`src/rtl/adder_pkg.sv`:
```
`default_nettype none
// +----------------------------------------------------------------------+
// | adder_pkg : shared types and elaboration helpers for the pipelined   |
// |             Sklansky prefix adder (gp pairs, combine, register plan) |
// | Revision  : 1.0                                                      |
// +----------------------------------------------------------------------+
package adder_pkg;

    typedef struct packed {
        logic g;
        logic p;
    } gp_t;

    function automatic int clog2(input int value);
        int r;
        r = 0;
        for (int i = 0; i < 31; i++) begin
            if ((1 << i) < value) r = i + 1;
        end
        return r;
    endfunction

    function automatic gp_t gp_combine(input gp_t hi, input gp_t lo);
        gp_t r;
        r.g = hi.g | (hi.p & lo.g);
        r.p = hi.p & lo.p;
        return r;
    endfunction

    // Logic level after which pipeline register k sits: ceil(k*(levels+2)/stages) - 1.
    function automatic int reg_level(input int k, input int levels, input int stages);
        return ((k * (levels + 2) + stages - 1) / stages) - 1;
    endfunction

    // Stage index whose register follows logic level lvl, or 0 if none does.
    function automatic int stage_at_level(input int lvl, input int levels, input int stages);
        int s;
        s = 0;
        for (int k = 1; k <= stages; k++) begin
            if (reg_level(k, levels, stages) == lvl) s = k;
        end
        return s;
    endfunction

endpackage
`default_nettype wire

```
`src/rtl/prefix_level.sv`:
```
`default_nettype none
// +----------------------------------------------------------------------+
// | prefix_level : one combinational Sklansky level (span 2^(LEVEL-1))   |
// | Revision     : 1.0                                                   |
// +----------------------------------------------------------------------+
module prefix_level
    import adder_pkg::*;
#(
    parameter int WIDTH = 16,
    parameter int LEVEL = 1
) (
    input  gp_t [WIDTH-1:0] i_gp,
    output gp_t [WIDTH-1:0] o_gp
);

    localparam int c_span = 1 << (LEVEL - 1);

    // Upper half of each 2*span block absorbs the top bit of the lower half.
    for (genvar i = 0; i < WIDTH; i++) begin : g_bit
        if (((i / c_span) % 2) == 1) begin : g_comb
            assign o_gp[i] = gp_combine(i_gp[i], i_gp[(i / c_span) * c_span - 1]);
        end else begin : g_pass
            assign o_gp[i] = i_gp[i];
        end
    end

endmodule
`default_nettype wire

```
`src/rtl/prefix_adder_pipe.sv`:
```
`default_nettype none
// +----------------------------------------------------------------------+
// | prefix_adder_pipe : pipelined Sklansky adder, valid/ready stream,    |
// |                     bubble-collapsing stages. ADDER_SUB_EN adds sub. |
// | Revision          : 1.0                                              |
// +----------------------------------------------------------------------+
module prefix_adder_pipe
    import adder_pkg::*;
#(
    parameter int WIDTH  = 16,
    parameter int STAGES = 2
) (
    input  logic             clk,
    input  logic             rst,
    input  logic             in_valid,
    output logic             in_ready,
    input  logic [WIDTH-1:0] X,
    input  logic [WIDTH-1:0] Y,
    input  logic             cin,
    input  logic             sub,
    output logic             out_valid,
    input  logic             out_ready,
    output logic [WIDTH-1:0] S,
    output logic             cout,
    output logic             ovf
);

    localparam int c_levels = clog2(WIDTH);

    logic [STAGES:1] r_v;
    logic [STAGES:1] w_load;

    // Stage k may load if any stage from k to the output is empty or the output drains.
    for (genvar k = 1; k <= STAGES; k++) begin : g_load
        assign w_load[k] = out_ready | ~(&r_v[STAGES:k]);
    end

    assign in_ready  = rst | w_load[1];
    assign out_valid = r_v[STAGES];

    always_ff @(posedge clk) begin
        if (rst) begin
            r_v <= '0;
        end else begin
            if (w_load[1]) r_v[1] <= in_valid;
            for (int k = 2; k <= STAGES; k++) begin
                if (w_load[k]) r_v[k] <= r_v[k-1];
            end
        end
    end

    logic [WIDTH-1:0] w_y;
    logic             w_cin;
    logic             w_unused;

`ifdef ADDER_SUB_EN
    assign w_y   = sub ? ~Y : Y;
    assign w_cin = sub | cin;
`else
    assign w_y   = Y;
    assign w_cin = cin;
`endif

    gp_t [WIDTH-1:0]  w_last_gp;
    logic [WIDTH-1:0] w_last_h;
    logic             w_last_ci;

    for (genvar n = 0; n <= c_levels; n++) begin : g_bound
        localparam int c_stage = stage_at_level(n, c_levels, STAGES);

        gp_t [WIDTH-1:0]  w_gp_d;
        gp_t [WIDTH-1:0]  w_gp_q;
        logic [WIDTH-1:0] w_h_d;
        logic [WIDTH-1:0] w_h_q;
        logic             w_ci_d;
        logic             w_ci_q;

        if (n == 0) begin : g_level0
            for (genvar i = 0; i < WIDTH; i++) begin : g_bit
                if (i == 0) begin : g_cin
                    assign w_gp_d[i] = {(X[i] & w_y[i]) | ((X[i] | w_y[i]) & w_cin), X[i] | w_y[i]};
                end else begin : g_plain
                    assign w_gp_d[i] = {X[i] & w_y[i], X[i] | w_y[i]};
                end
            end
            assign w_h_d  = X ^ w_y;
            assign w_ci_d = w_cin;
        end else begin : g_prefix
            prefix_level #(
                .WIDTH (WIDTH),
                .LEVEL (n)
            ) u_level (
                .i_gp (g_bound[n-1].w_gp_q),
                .o_gp (w_gp_d)
            );
            assign w_h_d  = g_bound[n-1].w_h_q;
            assign w_ci_d = g_bound[n-1].w_ci_q;
        end

        if (c_stage != 0) begin : g_reg
            gp_t [WIDTH-1:0]  r_gp;
            logic [WIDTH-1:0] r_h;
            logic             r_ci;

            always_ff @(posedge clk) begin
                if (w_load[c_stage]) begin
                    r_gp <= w_gp_d;
                    r_h  <= w_h_d;
                    r_ci <= w_ci_d;
                end
            end

            assign w_gp_q = r_gp;
            assign w_h_q  = r_h;
            assign w_ci_q = r_ci;
        end else begin : g_wire
            assign w_gp_q = w_gp_d;
            assign w_h_q  = w_h_d;
            assign w_ci_q = w_ci_d;
        end

        if (n == c_levels) begin : g_last
            assign w_last_gp = w_gp_q;
            assign w_last_h  = w_h_q;
            assign w_last_ci = w_ci_q;
        end
    end

    logic [WIDTH-1:0] w_c;
    logic [WIDTH-1:0] w_p;

    for (genvar i = 0; i < WIDTH; i++) begin : g_carry
        assign w_c[i] = w_last_gp[i].g;
        assign w_p[i] = w_last_gp[i].p;
    end

    logic [WIDTH-1:0] w_sum;
    assign w_sum = w_last_h ^ {w_c[WIDTH-2:0], w_last_ci};

`ifdef ADDER_SUB_EN
    assign w_unused = ^w_p;
`else
    assign w_unused = ^{w_p, sub};
`endif

    logic [WIDTH-1:0] r_s;
    logic             r_cout;
    logic             r_ovf;

    // The final register is the only one with a data reset, so outputs read 0 after rst.
    always_ff @(posedge clk) begin
        if (rst) begin
            r_s    <= '0;
            r_cout <= 1'b0;
            r_ovf  <= 1'b0;
        end else if (w_load[STAGES]) begin
            r_s    <= w_sum;
            r_cout <= w_c[WIDTH-1];
            r_ovf  <= w_c[WIDTH-2] ^ w_c[WIDTH-1];
        end
    end

    assign S    = r_s;
    assign cout = r_cout;
    assign ovf  = r_ovf;

endmodule
`default_nettype wire

```
`config.mk`:
```
export PLATFORM = asap7
export DESIGN_NAME = prefix_adder_pipe
export DESIGN_NICKNAME = d
export VERILOG_FILES = /design/src/rtl/adder_pkg.sv /design/src/rtl/prefix_level.sv /design/src/rtl/prefix_adder_pipe.sv
export SDC_FILE = /design/constraint.sdc
export NUM_CORES = 1
export LEC_CHECK = 0
export BUFFER_PORTS_ARGS = -buffer_cell BUFx2_ASAP7_75t_R
export CAP_MARGIN = 30
export CORE_MARGIN = 0.5
export CORE_UTILIZATION = 41
export CORNER = BC
export CTS_BUF_LIST = BUFx16f_ASAP7_75t_R
export DETAILED_ROUTE_END_ITERATION = 7
export PLACE_DENSITY = 0.73
export SYNTH_ARGS = -nofsm -noshare
export SYNTH_HDL_FRONTEND = slang
export SYNTH_SLANG_ARGS = --single-unit
```
`constraint.sdc`:
```
# times in ps, capacitances in fF
create_clock -name clk -period 170 [get_ports clk]
set_input_delay 51 -clock clk [delete_from_list [all_inputs] [get_ports clk]]
set_output_delay 51 -clock clk [all_outputs]
set_load 2 [all_outputs]
```
* Word-level counts from Yosys, hierarchy flattened
Cells that the tools add are included.
** Cells by class
- Bitwise logic cells :: 123
- Reduce and logical (&&, ||, !) cells :: 1
** Operator list (count)
- $and 1x1->1 :: 66
- $or 1x1->1 :: 52
- $xor 16x16->16 :: 2
- $not 1->1 :: 2
- $reduce_and 2->1 :: 1
- $xor 1x1->1 :: 1
** Word-level totals
- Logic and storage cells :: 159
- Output and inout port bits :: 20
- Input port bits :: 38
- Bits in registers :: 65

* Logic depth before layout (Yosys ltp)
Gate-level depths: netlist of the first run.
- Depth after elaboration :: 7
- Mapped depth :: 6

* Modules after synthesis
Synthesis of the first run repeated with hierarchy kept, for this count alone.
** Unflattened totals
- Cell total of the unflattened synthesis :: 472
- Area, all modules :: 58.145 sq um
** Modules (own cells, without submodules)
- prefix_adder_pipe :: area an instance 47.414 sq um, instances 1, cells each 344, seq. area each 20.120 sq um
- prefix_level :: area an instance 2.683 sq um, instances 4, cells each 32, seq. area each 0.000 sq um

* Least setup slack after synthesis of the first run
Ideal clock, no wire load.
- Path type :: input to output
- From :: in out_ready
- To :: out in_ready
- Stages :: 3
- Data required time :: 119.0 ps
- Slack :: 3.1 ps
- Buffers on the path :: 1
- Data arrival time :: 115.9 ps
- Path through :: OR3x1 > BUFx2 > OR2x2
** Between the ends
- Word-level cells in the longest chain between the ends :: 2
** RTL lines
- from (decl) :: RTL line prefix_adder_pipe.sv:22 : input logic out_ready,
- $or 1x1->1 :: RTL line prefix_adder_pipe.sv:35 : assign w_load[k] = out_ready | ~(&r_v[STAGES:k]);
- $or 1x1->1 :: RTL line prefix_adder_pipe.sv:38 : assign in_ready = rst | w_load[1];
- to (decl) :: RTL line prefix_adder_pipe.sv:16 : output logic in_ready,
No other way between the ends.

* Final worst setup path of the first run
- From :: reg r_v[1] in the netlist's numbering
- To :: out in_ready
** Between the ends
- Word-level cells in the longest chain between the ends :: 4
** RTL lines
- from (decl) :: RTL line prefix_adder_pipe.sv:30 : logic [STAGES:1] r_v;
- from (signal, indexed assignment) :: RTL line prefix_adder_pipe.sv:47 : if (w_load[k]) r_v[k] <= r_v[k-1];
- $reduce_and 2->1 :: RTL line prefix_adder_pipe.sv:35
- $not 1->1 :: RTL line prefix_adder_pipe.sv:35
- $or 1x1->1 :: RTL line prefix_adder_pipe.sv:35
- $or 1x1->1 :: RTL line prefix_adder_pipe.sv:38
No other way between the ends.

==> flow_summary.yaml, run 1 <==
outcome:
  status: "finished with violations"
  violations: "setup timing"
drt:
  ant_nets: 0
  finalWirelength_um: 692
  vias_per_cell: 5.992
  vias: 2858
  drt-initial-drc-count: 56
  wire_per_inst_um: 1.451
  drc: 0
  drtPass1Iterations: 2
setup_path:
  worstPathRequired_ps: 119
  cp_max_fo: 2
  critPathKind: "register to output port"
  critPathCaptureType: "output port"
  crit_chain: "OR3x2, OR2x2, BUFx3"
  critical_path.top_delay_family: "simple AND/OR/NAND/NOR gates"
  worst-path-buf-inv: 1
  crit_path_start_kind: "register"
  critPathMaxStageDelay_ps: 37
  critPathSlowestCell: "DFFHQNx1"
  arrival_ps: 132
global_routing:
  grt_use_total_pct: 6.866
  grt_max_degree: 19
  overflow: 0
  grt_pass1_wl_mm: 1.108
  grt_pass1_vias: 2643
clocking:
  cts_inserted_buffers: 9
  insertion_delay_ps: 36
  cts_sinks: 65
  htree_num_levels: 3
  cts_tree: "built"
  cts_buffer_depth: 2
  cts-root-buf: "BUFx16f"
  clk_pin_slew_ps: 9
  ctsHoldBuffers: 0
timing:
  fin_crit_ps: 183.0
  relSlewSlack_pct: 85.87
  rsz0062_at_grt: "true"
  hold_slack_ps: 27.33
  hold_viol_final: 0
  final_max_slew_viol_count: 0
  fin_skew_ps: 2.408
  setup_ws_ps: -13.01
  fin_setup_tns_ps: -13.01
  setup_violations: 1
  min_period_over_period_pct: 107.7
  worst_slew_pin_slew_ps: 45.20
  max_freq_ghz: 5.464
synth:
  netlist_instances: 315
  syn-num-nets: 353
  synth_seq_cells: 65
  yosysTopAreaCell: "DFFHQNx1"
  yosysWarnings: 1
  synth_async_sr_flop_share_pct: 0
  synth_area_sq_um: 44.13
  synth_top_area_share_pct: 42.95
  ys_types: 24
  ys_top_cells_by_area: "DFFHQNx1 43%, NOR2x1 8.3%, AO21x1 7.7%, XOR2x2 7.3%, XNOR2x2 4.0%"
  syn_avg_cell_area_sq_um: 0.1401
  yosysMostFrequentCell: "DFFHQNx1"
  synth_ff_type: "DFFHQNx1"
  synth_seq_area_share_pct: 42.95
  synth_common_cells: "65 x DFFHQNx1, 42 x NOR2x1, 39 x AO21x1"
cells_and_area:
  fill_cells: 542
  ff_latch_area_sq_um: 18.95
  nets: 434
  multi_input_area_sq_um: 22.96
  fin_area_sq_um: 55.86
  drive_gt1_share_pct: 45.14
  stdcell_count: 477
  areaGrowthSynthToFinish_pct: 26.56
  diodes: 0
  utilization_pct: 52.78
die:
  die_height_um: 11.38
  rows: 38
  die_w_um: 11.38
  initial_core_util_pct: 41.71
  fp.coreArea_sq_um: 105.8
  ios: 58
  die-area_sq_um: 129.4
placed_design:
  port_buffers: 56
  dp.cells: 453
  dp.final_hpwl_um: 539.5
  place_area_sq_um: 51.34
  dp_slack_ps: -7.721
  gp_congestion: 0.5069
pwr:
  p_total_mw: 1.907
  p_leak_nw: 37.24
  power.density_nw_per_um2: 34150
  ir_drop_uv: 12650
worst_hold_path:
  hold_path.class: "primary input to register"
job:
  cap_violations: 0
[worst reg2reg max path, stage delays in order, from the launching register on]
cell	delay [ps]
DFFHQNx1	38
BUFx3	16
OR2x2	18
NOR2x2	22
BUFx3	25
AO21x1	16
OA211x2	22
[cell type report]
cell class / instances / share of cell area (%)
sequential: 65 / 33.93
timing repair buffer: 85 / 12.61
clock inverter: 5 / 0.4960
multi-input combinational: 215 / 41.11
clock buffer: 11 / 6.317
tap: 76 / 3.968
inverter: 20 / 1.566
[routing by layer]
layer / up-vias / global-route usage [%] / share of wire [%] / wire length, um
M7: - / 0 / 0 / 0
M6: 0 / 0 / 0 / 0
M5: 0 / 4.030 / 6.1 / 42
M4: 42 / 1.599 / 5.5 / 38
M3: 113 / 12.69 / 46 / 321
M2: 1490 / 15.55 / 42 / 291
M1: 1213 / - / - / -
[state kept, by name, indices dropped and copies added, names as in the netlist]
signal / flops
ovf: 1
cout: 1
g_bound.g_reg.r_h: 16
g_bound.g_reg.r_gp: 28
g_bound.g_reg.r_ci: 1
S: 16
r_v: 2
[logic make-up after synthesis]
logic type | share of synthesized area (%)
AO/OA/AOI/OAI | 20.65
buffers and inverters | 5.055
XOR/XNOR | 11.27
AND/OR/NAND/NOR | 17.41
adder cells (fa/ha/maj) | 2.676
flip-flops | 42.95
[where the power goes]
group	switching [mW]	internal, mW
clock network	0.272	0.593
registers	0.0476	0.662
logic	0.134	0.198
total	0.454	1.45
[cells in the final DEF (no fill, tap or decap), types with 14 or more instances in the layout]
cell type / instances
INVx1: 21
XOR2x2: 20
AO21x1: 39
NOR2x1: 42
BUFx2: 55
BUFx3: 23
NAND2x1: 17
DFFHQNx1: 65
OA211x2: 14
OA21x2: 15
[worst paths after layout]
kind                            depth (start not counted)  slack [ps]                   endpoint                 startpoint
worst max-delay path                                    3         -13                   in_ready                     r_v[1]
worst min-delay path                                    2          27                     r_v[2]                        rst
worst max register to register                          6           8  g_bound[2].g_reg.r_gp[15]                     r_v[2]
worst min register to register                          1          35  g_bound[2].g_reg.r_gp[10]  g_bound[2].g_reg.r_gp[10]
[timing repair]
| action | 4_1_cts | 5_1_grt |
|---|---|---|
| setup buffers | 2 | 6 |
| hold endpoints to repair | 0 | 0 |
| resized for setup | 1 | 0 |
| pin swaps | 1 | 3 |
| setup endpoints to repair | 1 | 4 |
(Power assumes the default switching activity.)
==> inputs of run 2 (changes only) <==
--- a/config.mk
+++ b/config.mk
@@ -12,6 +12,7 @@
 export CORNER = BC
 export CTS_BUF_LIST = BUFx16f_ASAP7_75t_R
 export DETAILED_ROUTE_END_ITERATION = 7
+export GPL_TIMING_DRIVEN = 1
 export PLACE_DENSITY = 0.73
 export SYNTH_ARGS = -nofsm -noshare
 export SYNTH_HDL_FRONTEND = slang
==> constraint.sdc (replaced) <==
# times in ps, capacitances in fF
create_clock -name clk -period 220 [get_ports clk]
set_input_delay 66 -clock clk [delete_from_list [all_inputs] [get_ports clk]]
set_output_delay 66 -clock clk [all_outputs]
set_load 2 [all_outputs]
==> run 2 against run 1 <==
  * The run now ends clean
  * Clock power down 33%
  * Register-to-register slack better by 36 ps
  * Critical endpoint unchanged
  * Die area unchanged
==> flow_summary.yaml, run 2 (same netlist as run 1, synthesis figures left out) <==
pwr:
  p_int_mw: 1.038
  p_sw_share_pct: 24.58
  ir_drop_uv: 7489
  p_total_mw: 1.376
  p_leak_nw: 33.64
  power.net_switching_uw: 338.2
  p_clk_share_pct: 42.1
  power.density_nw_per_um2: 25950
  power_frac_seq_pct: 40.0
  combPwrFrac_pct: 17.9
setup_path:
  crit_chain: "OR3x2, OR2x2, BUFx2"
  critPathLaunch: "r_v[1]"
  critPathMaxStageDelay_ps: 46
  worstPathRequired_ps: 154
  r2r_start: "r_v[1]"
  crit_path_start_kind: "register"
  critPathSlowestCell: "DFFHQNx1"
  critPathCaptureType: "output port"
  critPathKind: "register to output port"
  cp_max_fo: 3
  arrival_ps: 150
timing:
  setup_violations: 0
  fin_skew_ps: 2.698
  min_period_over_period_pct: 98.24
  worst_slew_pin_slew_ps: 76.12
  rsz0062_at_grt: "false"
  fin_crit_ps: 216.1
  relSlewSlack_pct: 76.21
  max_freq_ghz: 4.627
  hold_viol_final: 0
  final_max_slew_viol_count: 0
  fin_setup_tns_ps: 0
  setup_ws_ps: 3.871
placed_design:
  gp_congestion: 0.5119
  dp_slack_ps: 9.651
  dp.final_hpwl_um: 486.6
  dp.cells: 435
  port_buffers: 56
drt:
  vias_per_cell: 6.016
  m4_length_um: 45
  wire_per_inst_um: 1.461
  drt-initial-drc-count: 98
  ant_nets: 0
  m3_length_um: 285
  wl_m2_um: 285
  finalWirelength_um: 659
  drtPass1Iterations: 4
  drc: 0
  vias: 2713
clocking:
  cts_sinks: 65
  htree_num_levels: 3
  cts_inserted_buffers: 9
  ctsHoldBuffers: 0
  clk_pin_slew_ps: 8
  insertion_delay_ps: 36
  cts_tree: "built"
  cts-resized-gates: 0
  cts-root-buf: "BUFx16f"
  cts_buffer_depth: 2
  postCtsSetupRepairBufs: 0
die:
  fp.coreArea_sq_um: 105.8
  rows: 38
  ios: 58
  die_height_um: 11.38
  initial_core_util_pct: 41.71
  die_w_um: 11.38
  die-area_sq_um: 129.4
cells_and_area:
  final_cell_mix: "65 x DFFHQNx1, 56 x BUFx2, 42 x NOR2x1"
  areaGrowthSynthToFinish_pct: 20.15
  regMostFlops: "g_bound.g_reg.r_gp"
  final_common_cell: "DFFHQNx1"
  stdcell_count: 451
  fill_cells: 548
  diodes: 0
  utilization_pct: 50.11
  drive_gt1_share_pct: 41.07
  largest_register_ffs: 28
  nets: 408
global_routing:
  grt_use_total_pct: 6.742
  grt_pass1_vias: 2630
  grt_pass1_wl_mm: 1.094
  overflow: 0
  grt_max_degree: 74
worst_hold_path:
  hold_path.class: "register to register"
  min_from: "g_bound[2].g_reg.r_gp[18]"
outcome:
  status: "complete, no violations"
job:
  cap_violations: 0
## run 2: cell type report
| cell class | count | area (sq um) | share of cell area [%] |
|---|---|---|---|
| inverter | 20 | 0.8748 | 1.650 |
| clock buffer | 9 | 2.887 | 5.444 |
| clock inverter | 7 | 0.3791 | 0.7149 |
| tap | 76 | 2.216 | 4.179 |
| multi-input combinational | 215 | 22.96 | 43.30 |
| sequential | 65 | 18.95 | 35.74 |
| timing repair buffer | 59 | 4.753 | 8.963 |
## run 2: stage by stage
step	hold WS [ps]	area, sq um
3_3_place_gp	34.57	49.76
2_1_floorplan	33.80	44.13
6_report	35.12	53.03
5_1_grt	36.26	53.03
4_1_cts	35.03	53.03
3_5_place_dp	34.79	49.76
## run 2: worst paths after layout
check,endpoint,slack (ps),cells past startpoint
setup reg to reg,g_bound[2].g_reg.r_gp[24],44,4
setup / recovery,in_ready,4,3
hold / removal,g_bound[2].g_reg.r_gp[18],35,1
hold reg to reg,g_bound[2].g_reg.r_gp[18],35,1
## run 2: power groups by stage
stage	Sequential [mW]	Combinational, mW	Clock, mW
after floorplan	0.555	0.192	0
after global placement	0.559	0.246	0
after detailed placement	0.559	0.248	0
after CTS	0.551	0.248	0.583
after global routing	0.554	0.258	0.599
final	0.550	0.247	0.579
## run 2: per-layer routing
layer / global-route usage, % / share of wire [%] / vias to the layer above
M5: 3.898 / 6.4 / 0
M4: 2.015 / 6.8 / 45
M3: 11.59 / 43 / 100
M6: 0 / 0 / 0
M2: 15.98 / 43 / 1407
M7: 0 / 0 / -
M1: - / - / 1161
## run 2: critical path, delay by kind of cell, from the launching register on
family                 cells  cell delay [ps]
and+or+nand+nor            2               53
buffers and inverters      1               15
DFF                        1               46
